File: src/rtl/counter_ctrl_pkg.sv
// Shared definitions for the run/pause/clear counter controller:
// FSM state encoding, BCD digit width and small elaboration-time helpers.
package counter_ctrl_pkg;

  // Width of one BCD digit on the display bus.
  localparam int DIGIT_W = 4;

  // Width of the key-filter stability counter; covers DEB_CYCLES up to 15.
  localparam int DEB_CNT_W = 4;

  // FSM state codes. The codes are visible on the debug output, so they are
  // fixed explicitly rather than left to the tool.
  typedef enum logic [1:0] {
    IDLE    = 2'd0,
    RUN     = 2'd1,
    PAUSE   = 2'd2,
    ILLEGAL = 2'd3
  } state_t;

  // Divider register width: enough bits to hold 0..tick_div-1, never below 1.
  function automatic int div_width(input int tick_div);
    int w;
    w = $clog2(tick_div);
    return (w < 1) ? 1 : w;
  endfunction

  // Tens digit of a decimal count (terminal count split for the BCD compare).
  function automatic logic [DIGIT_W-1:0] bcd_tens(input int value);
    return DIGIT_W'((value / 10) % 10);
  endfunction

  // Ones digit of a decimal count.
  function automatic logic [DIGIT_W-1:0] bcd_ones(input int value);
    return DIGIT_W'(value % 10);
  endfunction

endpackage : counter_ctrl_pkg

File: src/rtl/counter_ctrl_key_filter.sv
// Raw push-key conditioner: 2-FF synchroniser, consecutive-disagreement
// stability counter, and a one-clock press pulse on the filtered rising edge.
// Release is filtered the same way but produces no event.
module key_filter
  import counter_ctrl_pkg::*;
#(
  parameter int DEB_CYCLES = 3
) (
  input  logic clk,
  input  logic rst_n,
  input  logic raw,
  output logic press
);

  // Last count value before the filtered level flips.
  localparam logic [DEB_CNT_W-1:0] CNT_LAST = DEB_CNT_W'(DEB_CYCLES - 1);

  logic                 sync1;
  logic                 sync2;
  logic                 filtered;
  logic                 filtered_d;
  logic [DEB_CNT_W-1:0] stab_cnt;

  // Synchronise the raw key and track how long it has disagreed with the
  // filtered level; flip the level once the disagreement has lasted
  // DEB_CYCLES consecutive edges. Any agreeing sample restarts the count.
  always_ff @(posedge clk) begin
    if (!rst_n) begin
      sync1      <= 1'b0;
      sync2      <= 1'b0;
      filtered   <= 1'b0;
      filtered_d <= 1'b0;
      stab_cnt   <= '0;
    end else begin
      sync1      <= raw;
      sync2      <= sync1;
      filtered_d <= filtered;
      if (sync2 != filtered) begin
        if (stab_cnt == CNT_LAST) begin
          filtered <= ~filtered;
          stab_cnt <= '0;
        end else begin
          stab_cnt <= stab_cnt + DEB_CNT_W'(1);
        end
      end else begin
        stab_cnt <= '0;
      end
    end
  end

  // One clock wide: high only in the cycle right after the level rose.
  assign press = filtered & ~filtered_d;

endmodule : key_filter

File: src/rtl/counter_ctrl.sv
// Run/pause/clear controller for the 0..MAX_COUNT BCD counter. Two filtered
// keys drive a three-state FSM (IDLE/RUN/PAUSE); while in RUN a divider
// produces one count step every TICK_DIV clocks. All outputs are registered.
module counter_ctrl
  import counter_ctrl_pkg::*;
#(
  parameter int DEB_CYCLES = 3,
  parameter int TICK_DIV   = 100,
  parameter int MAX_COUNT  = 19
) (
  input  logic               clk,
  input  logic               rst_n,
  input  logic               key_run,
  input  logic               key_clr,
  output logic [DIGIT_W-1:0] cnt_ones,
  output logic [DIGIT_W-1:0] cnt_tens,
  output logic               running,
  output logic               wrap,
  output logic [1:0]         state
);

  localparam int                 DIV_W    = div_width(TICK_DIV);
  localparam logic [DIV_W-1:0]   DIV_LAST = DIV_W'(TICK_DIV - 1);
  localparam logic [DIGIT_W-1:0] MAX_ONES = bcd_ones(MAX_COUNT);
  localparam logic [DIGIT_W-1:0] MAX_TENS = bcd_tens(MAX_COUNT);

  logic run_press;
  logic clr_press;

  state_t             cur_state;
  state_t             nxt_state;
  logic [DIV_W-1:0]   div_q;
  logic [DIV_W-1:0]   div_d;
  logic [DIGIT_W-1:0] ones_q;
  logic [DIGIT_W-1:0] ones_d;
  logic [DIGIT_W-1:0] tens_q;
  logic [DIGIT_W-1:0] tens_d;
  logic               wrap_q;
  logic               wrap_d;
  logic               running_q;

  key_filter #(
    .DEB_CYCLES (DEB_CYCLES)
  ) u_run_filter (
    .clk   (clk),
    .rst_n (rst_n),
    .raw   (key_run),
    .press (run_press)
  );

  key_filter #(
    .DEB_CYCLES (DEB_CYCLES)
  ) u_clr_filter (
    .clk   (clk),
    .rst_n (rst_n),
    .raw   (key_clr),
    .press (clr_press)
  );

  // State, divider, count and registered flags; reset overrides everything.
  always_ff @(posedge clk) begin
    if (!rst_n) begin
      cur_state <= IDLE;
      div_q     <= '0;
      ones_q    <= '0;
      tens_q    <= '0;
      wrap_q    <= 1'b0;
      running_q <= 1'b0;
    end else begin
      cur_state <= nxt_state;
      div_q     <= div_d;
      ones_q    <= ones_d;
      tens_q    <= tens_d;
      wrap_q    <= wrap_d;
      running_q <= (nxt_state == RUN);
    end
  end

  // Next-state, divider and BCD count. A run press in RUN pauses without
  // stepping; a clear press is applied last so it beats a run press or a
  // tick landing on the same edge, and it suppresses the wrap pulse.
  always_comb begin
    nxt_state = cur_state;
    div_d     = div_q;
    ones_d    = ones_q;
    tens_d    = tens_q;
    wrap_d    = 1'b0;

    unique case (cur_state)
      IDLE: begin
        if (run_press) begin
          nxt_state = RUN;
          div_d     = '0;
        end
      end
      RUN: begin
        if (run_press) begin
          nxt_state = PAUSE;
        end else if (div_q == DIV_LAST) begin
          div_d = '0;
          if ((ones_q == MAX_ONES) && (tens_q == MAX_TENS)) begin
            ones_d = '0;
            tens_d = '0;
            wrap_d = 1'b1;
          end else if (ones_q == DIGIT_W'(9)) begin
            ones_d = '0;
            tens_d = tens_q + DIGIT_W'(1);
          end else begin
            ones_d = ones_q + DIGIT_W'(1);
          end
        end else begin
          div_d = div_q + DIV_W'(1);
        end
      end
      PAUSE: begin
        if (run_press) begin
          nxt_state = RUN;
        end
      end
      default: begin
        // Unreachable code: recover to a known idle condition.
        nxt_state = IDLE;
        div_d     = '0;
        ones_d    = '0;
        tens_d    = '0;
      end
    endcase

    if (clr_press) begin
      nxt_state = IDLE;
      div_d     = '0;
      ones_d    = '0;
      tens_d    = '0;
      wrap_d    = 1'b0;
    end
  end

  assign cnt_ones = ones_q;
  assign cnt_tens = tens_q;
  assign wrap     = wrap_q;
  assign running  = running_q;
  assign state    = cur_state;

endmodule : counter_ctrl

File: config.mk
export PLATFORM = asap7
export DESIGN_NAME = counter_ctrl
export DESIGN_NICKNAME = d
export VERILOG_FILES = /design/src/rtl/counter_ctrl_pkg.sv /design/src/rtl/counter_ctrl_key_filter.sv /design/src/rtl/counter_ctrl.sv
export SDC_FILE = /design/constraint.sdc
export NUM_CORES = 1
export LEC_CHECK = 0
export ABC_AREA = 1
export BUFFER_PORTS_ARGS = -buffer_cell BUFx4_ASAP7_75t_R
export CORE_MARGIN = 0.75
export CORE_UTILIZATION = 55
export CORNER = WC
export DETAILED_ROUTE_END_ITERATION = 10
export HOLD_SLACK_MARGIN = 8.0
export PLACE_DENSITY = 0.8
export SYNTH_ARGS = -nofsm -noshare
export SYNTH_HDL_FRONTEND = slang
export SYNTH_HIERARCHICAL = 1
export SYNTH_MINIMUM_KEEP_SIZE = 0
export SYNTH_SLANG_ARGS = --single-unit
File: constraint.sdc
# times in ps, capacitances in fF
create_clock -name clk -period 480 [get_ports clk]
set_input_delay 96 -clock clk [delete_from_list [all_inputs] [get_ports clk]]
set_output_delay 96 -clock clk [all_outputs]
set_load 1 [all_outputs]
# [Word-level counts from Yosys, hierarchy flattened]
# Index checks and enable logic that the tools add are counted.
[op_classes] n_reduce_logical=12 n_addsub=5 n_mux=19 bitwise_logic=13 n_eq_ne=14
[op_table] cell="$mux W4" n=8
[op_table] cell="$mux W7" n=3
[op_table] cell="$pmux W7 S3" n=1
[op_table] cell="$add A4 B1 Y4 const B" n=4
[op_table] cell="$pmux W4 S2" n=2
[op_table] cell="$not A1 Y1" n=11
[op_table] cell="$eq A4 B2 Y1 const B" n=2
[op_table] cell="$add A7 B1 Y7 const B" n=1
[op_table] cell="$eq A7 B7 Y1 const B" n=1
[op_table] cell="$mux W2" n=3
[op_table] cell="$ne A2 B2 Y1 const B" n=3
[op_table] cell="$reduce_and A3 Y1" n=2
[op_table] cell="$reduce_or A3 Y1" n=2
[op_table] cell="$reduce_or A5 Y1" n=1
[op_table] cell="$eq A2 B1 Y1 const B" n=2
[op_table] cell="$eq A4 B1 Y1 const B" n=1
[op_table] cell="$eq A4 B4 Y1 const B" n=1
[op_table] cell="$pmux W2 S2" n=1
[op_table] cell="$reduce_and A2 Y1" n=2
[op_table] cell="$reduce_and A4 Y1" n=1
[op_table] cell="$reduce_or A2 Y1" n=2
[op_table] cell="$ne A3 B3 Y1 const B" n=1
[op_table] cell="$and A1 B1 Y1" n=2
[op_table] cell="$eq A2 B2 Y1 const B" n=1
[op_table] cell="other kinds (4)" n=5
[word_totals] reg_bits=35 out_inout_bits=12 in_bits=4 word_cells=79

# [Logic depth before layout (Yosys ltp)]
# Gate-level depths: netlist of run 1.
[logic_depth] word_depth=6 ltp_mapped=9 ltp_nobuf=9

# [Modules after synthesis]
# The synthesis of run 1 kept the hierarchy.
[by_module_without_submodules] module="counter_ctrl" area_per_inst_um2=17.773 instances=1 cells_each=148 seq_area_each_um2=5.249
[by_module_without_submodules] module="key_filter" area_per_inst_um2=5.395 instances=2 cells_each=41 seq_area_each_um2=2.333

# [Least setup slack after synthesis of run 1]
# Ideal clock, no wire load.
[synth_path] path_type="register -> register" startpoint="register u_clr_filter.filtered" endpoint="register div_q[2]" path_stages_with_launch=8 required_ps=450.3 setup_time_ps=29.7 slack_ps=93.7 n_path_buf=0 synth_period_minus_slack_ps=386.3 arrival_time_ps=356.6 path_cell_list="DFFHQNx1 INVx1 AND2x2 INVx1 AND2x2 INVx1 OR3x1 OAI22x1"
[synth_via] elab_chain_cells=2
[synth_lines] item="start: declaration" line="counter_ctrl_key_filter.sv:20" rtl="logic filtered;"
[synth_lines] item="start signal: assignment" line="counter_ctrl_key_filter.sv:40" rtl="filtered <= ~filtered;"
[synth_lines] item="$and A1 B1 Y1" line="counter_ctrl_key_filter.sv:52" rtl="assign press = filtered & ~filtered_d;"
[synth_lines] item="via clr_press" line="counter_ctrl.sv:28" rtl="logic clr_press;"
[synth_lines] item="$reduce_or A2 Y1 (no source line)"
[synth_lines] item="end signal: assignment" line="counter_ctrl.sv:71" rtl="div_q <= div_d;"
[synth_lines] item="end: declaration" line="counter_ctrl.sv:32" rtl="logic [DIV_W-1:0] div_q;"
# The timed path passes the listed nets, and every way through them passes these cells.
# A chain may end at the register's enable or synchronous reset.

# [Worst setup path after layout of run 1]
[layout_path] startpoint="register u_run_filter.filtered" endpoint="register div_q[3]"
[layout_via] elab_chain_cells=3 word_cells_on_any_way=4 classes_between="2 x eq/ne; 1 x bitwise; 1 x reduce/logical"
[layout_lines] item="start: declaration" line="counter_ctrl_key_filter.sv:20"
[layout_lines] item="start signal: assignment" line="counter_ctrl_key_filter.sv:40"
[layout_lines] item="$and A1 B1 Y1 (*)" line="counter_ctrl_key_filter.sv:52"
[layout_lines] item="via run_press" line="counter_ctrl.sv:27" rtl="logic run_press;"
[layout_lines] item="$ne A2 B2 Y1 (no source line)"
[layout_lines] item="$reduce_and A3 Y1 (no source line) (*)"
# The timed path passes the listed nets; every way through them passes the cells marked *.

==> results of run 1 <==
## stage by stage
| stage | area (sq um) | hold WS [ps] | worst slack, ps | utilization | std cells |
|---|---|---|---|---|---|
| after floorplan | 28.6 | 71.2 | 93.7 | - | 230 |
| after global placement | 31.3 | 71.9 | 90.8 | 0.621 | 294 |
| after detailed placement | 31.3 | 72.3 | 86.3 | 0.621 | 294 |
| after CTS | 32.1 | 51.7 | 78.7 | 0.636 | 302 |
| after global routing | 32.1 | 47.7 | 60.0 | 0.636 | 302 |
| final | 32.1 | 55.0 | 81.5 | 0.636 | 302 |
## per-layer routing
| metal | global-route usage | vias to the layer above | share of wire |
|---|---|---|---|
| M1 | - | 743 | - |
| M2 | 0.143 | 908 | 0.41 |
| M3 | 0.127 | 41 | 0.49 |
| M4 | 0.0270 | 12 | 0.064 |
| M5 | 0.0216 | 0 | 0.022 |
| M6 | 0 | 0 | 0 |
| M7 | 0 | - | 0 |
## power by group
part / switching, mW / leakage [nW] / internal, mW
Sequential: 0.000524 / 86.4 / 0.0660
Combinational: 0.00279 / 334 / 0.00166
Clock: 0.0219 / 11.8 / 0.0196
Total: 0.0252 / 432 / 0.0873
## how the worst max path moves through the flow
stage,cells after the start,end,startpoint
6_report,8,div_q[3]$_SDFFE_PP0P_,u_run_filter/filtered$_SDFFE_PN0P_
3_5_place_dp,8,div_q[3]$_SDFFE_PP0P_,u_run_filter/filtered$_SDFFE_PN0P_
3_3_place_gp,8,div_q[3]$_SDFFE_PP0P_,u_clr_filter/filtered$_SDFFE_PN0P_
2_1_floorplan,7,div_q[2]$_SDFFE_PP0P_,u_clr_filter/filtered$_SDFFE_PN0P_
5_1_grt,8,div_q[3]$_SDFFE_PP0P_,u_run_filter/filtered$_SDFFE_PN0P_
4_1_cts,8,div_q[3]$_SDFFE_PP0P_,u_run_filter/filtered$_SDFFE_PN0P_
## flip-flops by register name, indices dropped and copies added, names as in the netlist, 4 cells and up
signal	count
cnt_ones	4
cnt_tens	4
div_q	7
u_clr_filter/stab_cnt	4
u_run_filter/stab_cnt	4
## kinds of logic after synthesis
family / after synthesis / share of synthesized area
simple gates: 104 / 0.374
buf+inv: 47 / 0.0847
compound gates: 38 / 0.155
flops: 34 / 0.347
xor+xnor: 7 / 0.0393
## layout make-up
| cell class | instances | area share |
|---|---|---|
| multi-input combinational | 149 | 0.506 |
| sequential | 34 | 0.309 |
| inverter | 43 | 0.0641 |
| timing repair buffer | 16 | 0.0500 |
| tap | 52 | 0.0473 |
| clock buffer | 8 | 0.0236 |
## worst reg2reg max path: stages, from the launching register on
cell and delay [ps]:
DFFHQNx1 100, INVx1 34, AND2x2 51, NOR2x1 24, AND2x2 36, AND2x2 38
INVx1 28, OR3x1 52, OAI21x1 14
## placed cells by master (no fill, tap or decap), drive strengths merged
cell type / n
NOR3: 2
OAI22: 1
NAND3: 11
OA211: 1
AND3: 3
OAI21: 16
XNOR2: 2
AND2: 13
OR3: 5
AOI211: 1
NAND2: 32
AOI22: 1
NOR2: 37
XOR2: 5
OR2: 1
OA21: 7
DFFHQN: 34
AO21: 1
BUF: 24
INV: 43
AOI21: 10
==> results_dict.tcl, run 1 <==
set metrics [dict create \
    r2r_cells 8 \
    synth-seq-cells 34 \
    drive_gt1_frac 0.280 \
    num_antenna_cells 0 \
    cp_cell_sequence "INVx1, AND2x2, NOR2x1, AND2x2, AND2x2, INVx1, OR3x1, OAI21x1" \
    grtUsageTotal 0.0657 \
    hold_depth 2 \
    worstPathMaxFanout 6 \
    r2r_start "u_run_filter/filtered$_SDFFE_PN0P_" \
    wl_m2_um 150 \
    num_vias 1704 \
    min_period_over_period 0.830 \
    synthCells 230 \
    drc_errors 0 \
    hp-start "key_run" \
    synthTopCellsByArea "DFFHQNx1, NOR2x1, NAND2x1, OAI21x1, NAND3x1" \
    worst_slew_pin_slew_ps 115 \
    area_delta_synth_final_pct 12.3 \
    cpMaxStageDelayCell "DFFHQNx1" \
    grt_overflow 0 \
    setup_tns_ps 0 \
    synth_area_leader_cell "DFFHQNx1" \
    yosys_most_used_dff "DFFHQNx1" \
    rsz0062_at_grt "false" \
    vias_per_cell 5.64 \
    relSlewSlack 0.640 \
    num-nets-final 253 \
    critPathTopFamily "simple AND/OR/NAND/NOR gates" \
    yosysMostFrequentCell "INVx1" \
    crit_path_max_incr_delay_ps 100 \
    grt_max_degree 11 \
    io_pins 16 \
    finClkSkew_ps 9.26 \
    cp_common_cell "AND2x2" \
    start_util 0.567 \
    ir_drop_mv 1.07 \
    ff2ff_setup_slack_ps 82 \
    wl_um 362 \
    grt_pass1_vias 1580 \
    first_pass_iters 2 \
    worstPathRequired_ps 535 \
    period_needed_ps 398 \
    hpwl_um 290 \
    worst_setup_path_end_kind "flip-flop" \
    port_buffers 15 \
    finalHoldViolCount 0 \
    ys_seq_area_frac 0.347 \
    drv_cap 0 \
    reg2reg_to "div_q[3]$_SDFFE_PP0P_" \
    post-cts-setup-buffer-count 0 \
    drtIter0Drc 21 \
    root_buffer "BUFx2" \
    core.rowCount 26 \
    cts_hold_buf 0 \
    maxSlewViolCount 0 \
    clk_pin_slew_worst_paths_ps 48 \
    die_w_um 8.71 \
    hold_path.class "in -> reg" \
    outcome "finished clean" \
    gp_congestion 0.545 \
    path_buf_inv 2 \
    p_leak_nw 432 \
    wl_per_cell_um 1.20 \
    grt_pass1_wl_um 640 \
    synthTopCellsByCount "INVx1, DFFHQNx1, NOR2x1" \
    wl_m3_um 179 \
    path_class "reg -> reg" \
    cts.sinks 34 \
    async_flop_share 0 \
    htree_levels 2 \
    yosys_warnings 34 \
    m4_length_um 23 \
    arrival_ps 453 \
    p_per_area_mw_per_mm2 3520 \
    synth_top_area_frac 0.347 \
    syn_area_per_cell_sq_um 0.124 \
    fillers 290 \
    ys_types 28 \
    p_total_uw 113 \
    detail-route-antenna-nets 0 \
    hold_end "u_run_filter/sync1$_SDFF_PN0_" \
    synthesis.nets 234 \
    finalSetupViolations 0 \
    dieArea_sq_um 75.8 \
    max_freq_mhz 2510 \
    tritoncts "done" \
    cts_resized 0 \
    final-seq-area_sq_um 9.91 \
    core_region_area_sq_um 50.4 \
    start_kind "flip-flop" \
    cts_buffer_depth 2 \
    numCtsBuffers 5 \
    multi_input_area_sq_um 16.2 \
    clk_latency_ps 78 \
    syn-cell-area_sq_um 28.6 \
    die_h_um 8.71 \
]
Note: power is estimated with default switching activity, not from simulation.
==> run 2: changes to the inputs <==
- CORE_UTILIZATION: 55 -> 54
- PLACE_DENSITY: 0.8 -> 0.81
- clock period: 480 -> 350 ps (I/O delays scaled with it)
==> run 2 against run 1 <==
Sequential cell count unchanged. Sequential share of layout area fell by 1.9 points. Combinational power is 47% higher. Cell area rose by 6.7%. Worst setup slack got worse by 70 ps. Die area up 1.5%. Hold slack got worse by 27 ps. Final cell count is 7.6% higher. Routed wire length up 4.4%. Largest cell class unchanged.
==> results_dict.tcl, run 2 (synthesis gave the netlist of run 1 again) <==
set metrics [dict create \
    outcome "finished clean" \
    finClkSkew_ps 7.98 \
    htree_levels 2 \
    num_vias 1761 \
    num-nets-final 276 \
    die_h_um 8.77 \
    drc_errors 0 \
    grt_overflow 0 \
    port_buffers 15 \
    clk_latency_ps 76 \
    detail-route-antenna-nets 0 \
    grt_max_degree 11 \
    root_buffer "BUFx2" \
    drtIter0Drc 10 \
    cp_cell_sequence "INVx4, NAND2x2, INVx3, OAI21x1, NAND2x2, OAI21x1, OAI21x1" \
    worstPathMaxFanout 7 \
    post-route-util 0.674 \
    start_util 0.562 \
    start_kind "flip-flop" \
    largest_register_ffs 7 \
    grtUsageTotal 0.0663 \
    drive_gt1_frac 0.366 \
    finalHoldViolCount 0 \
    rsz0062_at_grt "true" \
    period_needed_ps 339 \
    core.rowCount 26 \
    critPathTopFamily "flip-flops" \
    relSlewSlack 0.729 \
    finalSetupViolations 0 \
    wl_m3_um 187 \
    p_per_area_mw_per_mm2 4530 \
    worstPathRequired_ps 401 \
    final_cell_mix "NOR2x1, DFFHQNx1, INVx1" \
    wl_um 378 \
    gp_congestion 0.535 \
    largest_register "div_q" \
    ir_drop_mv 1.28 \
    path_buf_inv 2 \
    vias_per_cell 5.42 \
    maxSlewViolCount 0 \
    postLayoutCellArea_sq_um 34.2 \
    min_period_over_period 0.968 \
    grt_pass1_wl_um 662 \
    dieArea_sq_um 76.9 \
    num_antenna_cells 0 \
    placed_cell_area_sq_um 32.5 \
    worst_setup_path_end_kind "flip-flop" \
    core_region_area_sq_um 50.8 \
    p_leak_nw 494 \
    first_pass_iters 2 \
    path_class "reg -> reg" \
    tritoncts "done" \
    grt_pass1_vias 1708 \
    clk_pin_slew_worst_paths_ps 51 \
    wl_per_cell_um 1.16 \
    drv_cap 0 \
    arrival_ps 390 \
    crit_path_max_incr_delay_ps 105 \
    cpMaxStageDelayCell "DFFHQNx1" \
    worst_slew_pin_slew_ps 86.8 \
    wl_m2_um 166 \
    cts_buffer_depth 2 \
    max_freq_mhz 2950 \
    numCtsBuffers 5 \
    cts.sinks 34 \
    hold_path.class "in -> reg" \
    area_delta_synth_final_pct 19.8 \
    cts_hold_buf 0 \
    hpwl_um 298 \
    m4_length_um 16 \
    die_w_um 8.77 \
    cp_common_cell "OAI21x1" \
    io_pins 16 \
]
==> run 2: cell count changes in the layout (fill, tap and decap cells not counted), sizes merged <==
cell  previous run  this run
BUF             24        47
==> run 2: stage by stage <==
step	power [mW]	setup TNS, ps	cells	hold WS, ps	setup WS, ps
floorplan	0.100	0	230	70.9	0.485
global placement	0.102	-2.13	307	72.4	-1.14
detailed placement	0.102	0	307	73.2	0.0447
CTS	0.155	-7.04	318	25.3	-7.04
global route	0.160	-0.840	325	18.9	-0.840
finish	0.155	0	325	27.9	11.2
==> run 2: layout make-up <==
cell class	count	area, sq um
timing repair buffer	39	3.40
sequential	34	9.91
inverter	43	2.17
clock buffer	8	0.758
multi-input combinational	149	16.5
fill	271	16.6
tap	52	1.52
==> run 2: metal layers <==
metal | GRT usage | vias to the layer above | share of wire
M4 | 0.0242 | 12 | 0.042
M6 | 0 | 0 | 0
M5 | 0.0197 | 0 | 0.021
M2 | 0.142 | 925 | 0.44
M1 | - | 789 | -
M3 | 0.135 | 35 | 0.49
M7 | 0 | - | 0
==> run 2: path summary, 6_finish.rpt <==
| path | startpoint | end | slack (ps) | cells past startpoint |
|---|---|---|---|---|
| worst max-delay path | running$_SDFF_PN0_ | cnt_tens[1]$_SDFFE_PP0P_ | 11 | 7 |
| worst max register to register | running$_SDFF_PN0_ | cnt_tens[1]$_SDFFE_PP0P_ | 11 | 7 |
| worst min-delay path | key_run | u_run_filter/sync1$_SDFF_PN0_ | 28 | 2 |
| worst min register to register | u_run_filter/sync1$_SDFF_PN0_ | u_run_filter/sync2$_SDFF_PN0_ | 69 | 1 |
==> run 2: power by group <==
part / switching (mW) / internal (mW)
sequential: 0.000681 / 0.0905
combinational: 0.00405 / 0.00261
clock: 0.0296 / 0.0269
==> run 2: timing repair <==
item	CTS	global route
resized for setup	0	4
pin swaps	0	4
endpoints found under the setup margin	9	13
setup buffers	3	7
==> run 3: changes to the inputs <==
- CORE_UTILIZATION: 54 -> 55
- PLACE_DENSITY: 0.81 -> 0.8
- clock period: 350 -> 365 ps (I/O delays scaled with it)
==> run 3 against run 2 <==
Clock power fell by 17%. Clock skew rose by 0.44 ps. Maximum frequency fell by 5.0%. Highest routed layer unchanged. Hold slack got worse by 1.3 ps. Critical endpoint is now div_q[3]$_SDFFE_PP0P_. Die area fell by 1.5%. Cell area fell by 1.6%. Via count increased by 0.51%. Core utilization fell by 0.56 points. Global-route usage grew 0.65 points. Clock-buffer cell count fell by 2. Combinational power is 4.5% lower. Critical path depth up 1.
==> results_dict.tcl, run 3 (synthesis gave the netlist of run 1 again) <==
set metrics [dict create \
    outcome "finished clean" \
    grt_overflow 0 \
    maxSlewViolCount 0 \
    path_class "reg -> reg" \
    clk_latency_ps 79 \
    period_needed_ps 357 \
    largest_register_ffs 7 \
    wl_um 403 \
    grt_pass1_wl_um 706 \
    num_vias 1770 \
    core_region_area_sq_um 50.4 \
    min_period_over_period 0.977 \
    cpMaxStageDelayCell "DFFHQNx1" \
    wl_per_cell_um 1.25 \
    hold_path.class "in -> reg" \
    dieArea_sq_um 75.8 \
    vias_per_cell 5.50 \
    cp_cell_sequence "INVx2, AND2x4, NOR2x1, AND2x2, AND2x2, INVx2, OR3x1, OAI21x1" \
    gp_congestion 0.531 \
    finalSetupViolations 0 \
    drv_cap 0 \
    worstPathRequired_ps 420 \
    final_cell_mix "NOR2x1, DFFHQNx1, INVx1" \
    multi_input_area_sq_um 16.3 \
    num-nets-final 273 \
    io_pins 16 \
    worstPathMaxFanout 6 \
    num_antenna_cells 0 \
    grt_max_degree 12 \
    postLayoutCellArea_sq_um 33.7 \
    die_w_um 8.71 \
    clk_pin_slew_worst_paths_ps 54 \
    root_buffer "BUFx2" \
    final-seq-area_sq_um 9.91 \
    m4_length_um 19 \
    dp.cells 303 \
    drc_errors 0 \
    wl_m3_um 206 \
    drive_gt1_frac 0.348 \
    largest_register "div_q" \
    start_util 0.567 \
    holdWs_ps 26.6 \
    grtUsageTotal 0.0727 \
    detail-route-antenna-nets 0 \
    tritoncts "done" \
    setup_tns_ps 0 \
    numCtsBuffers 5 \
    die_h_um 8.71 \
    p_total_uw 141 \
    cts_buffer_depth 2 \
    cts.sinks 34 \
    finalHoldViolCount 0 \
    stdcell_count 322 \
    core.rowCount 26 \
    grt_pass1_vias 1723 \
    drtIter0Drc 31 \
    port_buffers 15 \
    arrival_ps 411 \
    worst_setup_path_end_kind "flip-flop" \
    hpwl_um 314 \
    wl_m2_um 165 \
    relSlewSlack 0.710 \
    cts_hold_buf 0 \
    max_freq_mhz 2800 \
    finClkSkew_ps 8.42 \
    area_delta_synth_final_pct 17.9 \
    p_per_area_mw_per_mm2 4190 \
    fin_ws_ps 8.48 \
    fillers 274 \
    post-route-util 0.668 \
    crit_path_max_incr_delay_ps 95 \
    worst_slew_pin_slew_ps 92.9 \
    pre_cts_slack_ps 8.15 \
    start_kind "flip-flop" \
    first_pass_iters 2 \
    maxUsedRoutingLayer "M5" \
    p_leak_nw 478 \
    ir_drop_mv 1.52 \
    placed_cell_area_sq_um 32.1 \
    htree_levels 2 \
]
run 3: changes by cell type in the layout (fill, tap and decap cells not counted), sizes merged:
cell | before | now
BUF | 47 | 42
INV | 43 | 45
run 3: final cells by class:
| type | count | area share |
|---|---|---|
| Multi-Input combinational cell | 149 | 0.484 |
| Sequential cell | 34 | 0.294 |
| Timing Repair Buffer | 36 | 0.0957 |
| Inverter | 43 | 0.0628 |
| Tap cell | 52 | 0.0450 |
| Clock buffer | 6 | 0.0143 |
| Clock inverter | 2 | 0.00433 |
run 3: worst max-delay path, delay by kind of cell (launching register included):
family	cells	cell delay (ps)
compound gates	1	13
buf+inv	2	45
simple gates	5	179
flops	1	95
run 3: repair_timing:
item / CTS / global route
gates resized for setup: 0 / 1
setup endpoints to repair: 2 / 11
pin swaps: 0 / 1
setup buffers: 2 / 9
run 3: layer usage:
metal  vias up  GRT usage
M1         783          -
M2         921      0.160
M3          50      0.141
M4          16     0.0243
M5           0     0.0290
M6           0          0
M7           -          0
run 3: worst paths after layout:
check | startpoint | to | slack [ps] | cells past startpoint
worst max-delay path | u_run_filter/filtered$_SDFFE_PN0P_ | div_q[3]$_SDFFE_PP0P_ | 8 | 8
worst min register to register | u_clr_filter/sync1$_SDFF_PN0_ | u_clr_filter/sync2$_SDFF_PN0_ | 72 | 1
worst max register to register | u_run_filter/filtered$_SDFFE_PN0P_ | div_q[3]$_SDFFE_PP0P_ | 8 | 8
worst min-delay path | key_run | u_run_filter/sync1$_SDFF_PN0_ | 27 | 2
run 3: power by group:
group          internal, mW  switching [mW]  leakage, nW  total [mW]
Combinational       0.00247         0.00388          383     0.00673
Clock                0.0167          0.0300         8.72      0.0467
Sequential           0.0868        0.000675         86.4      0.0875
Total                 0.106          0.0345          478       0.141
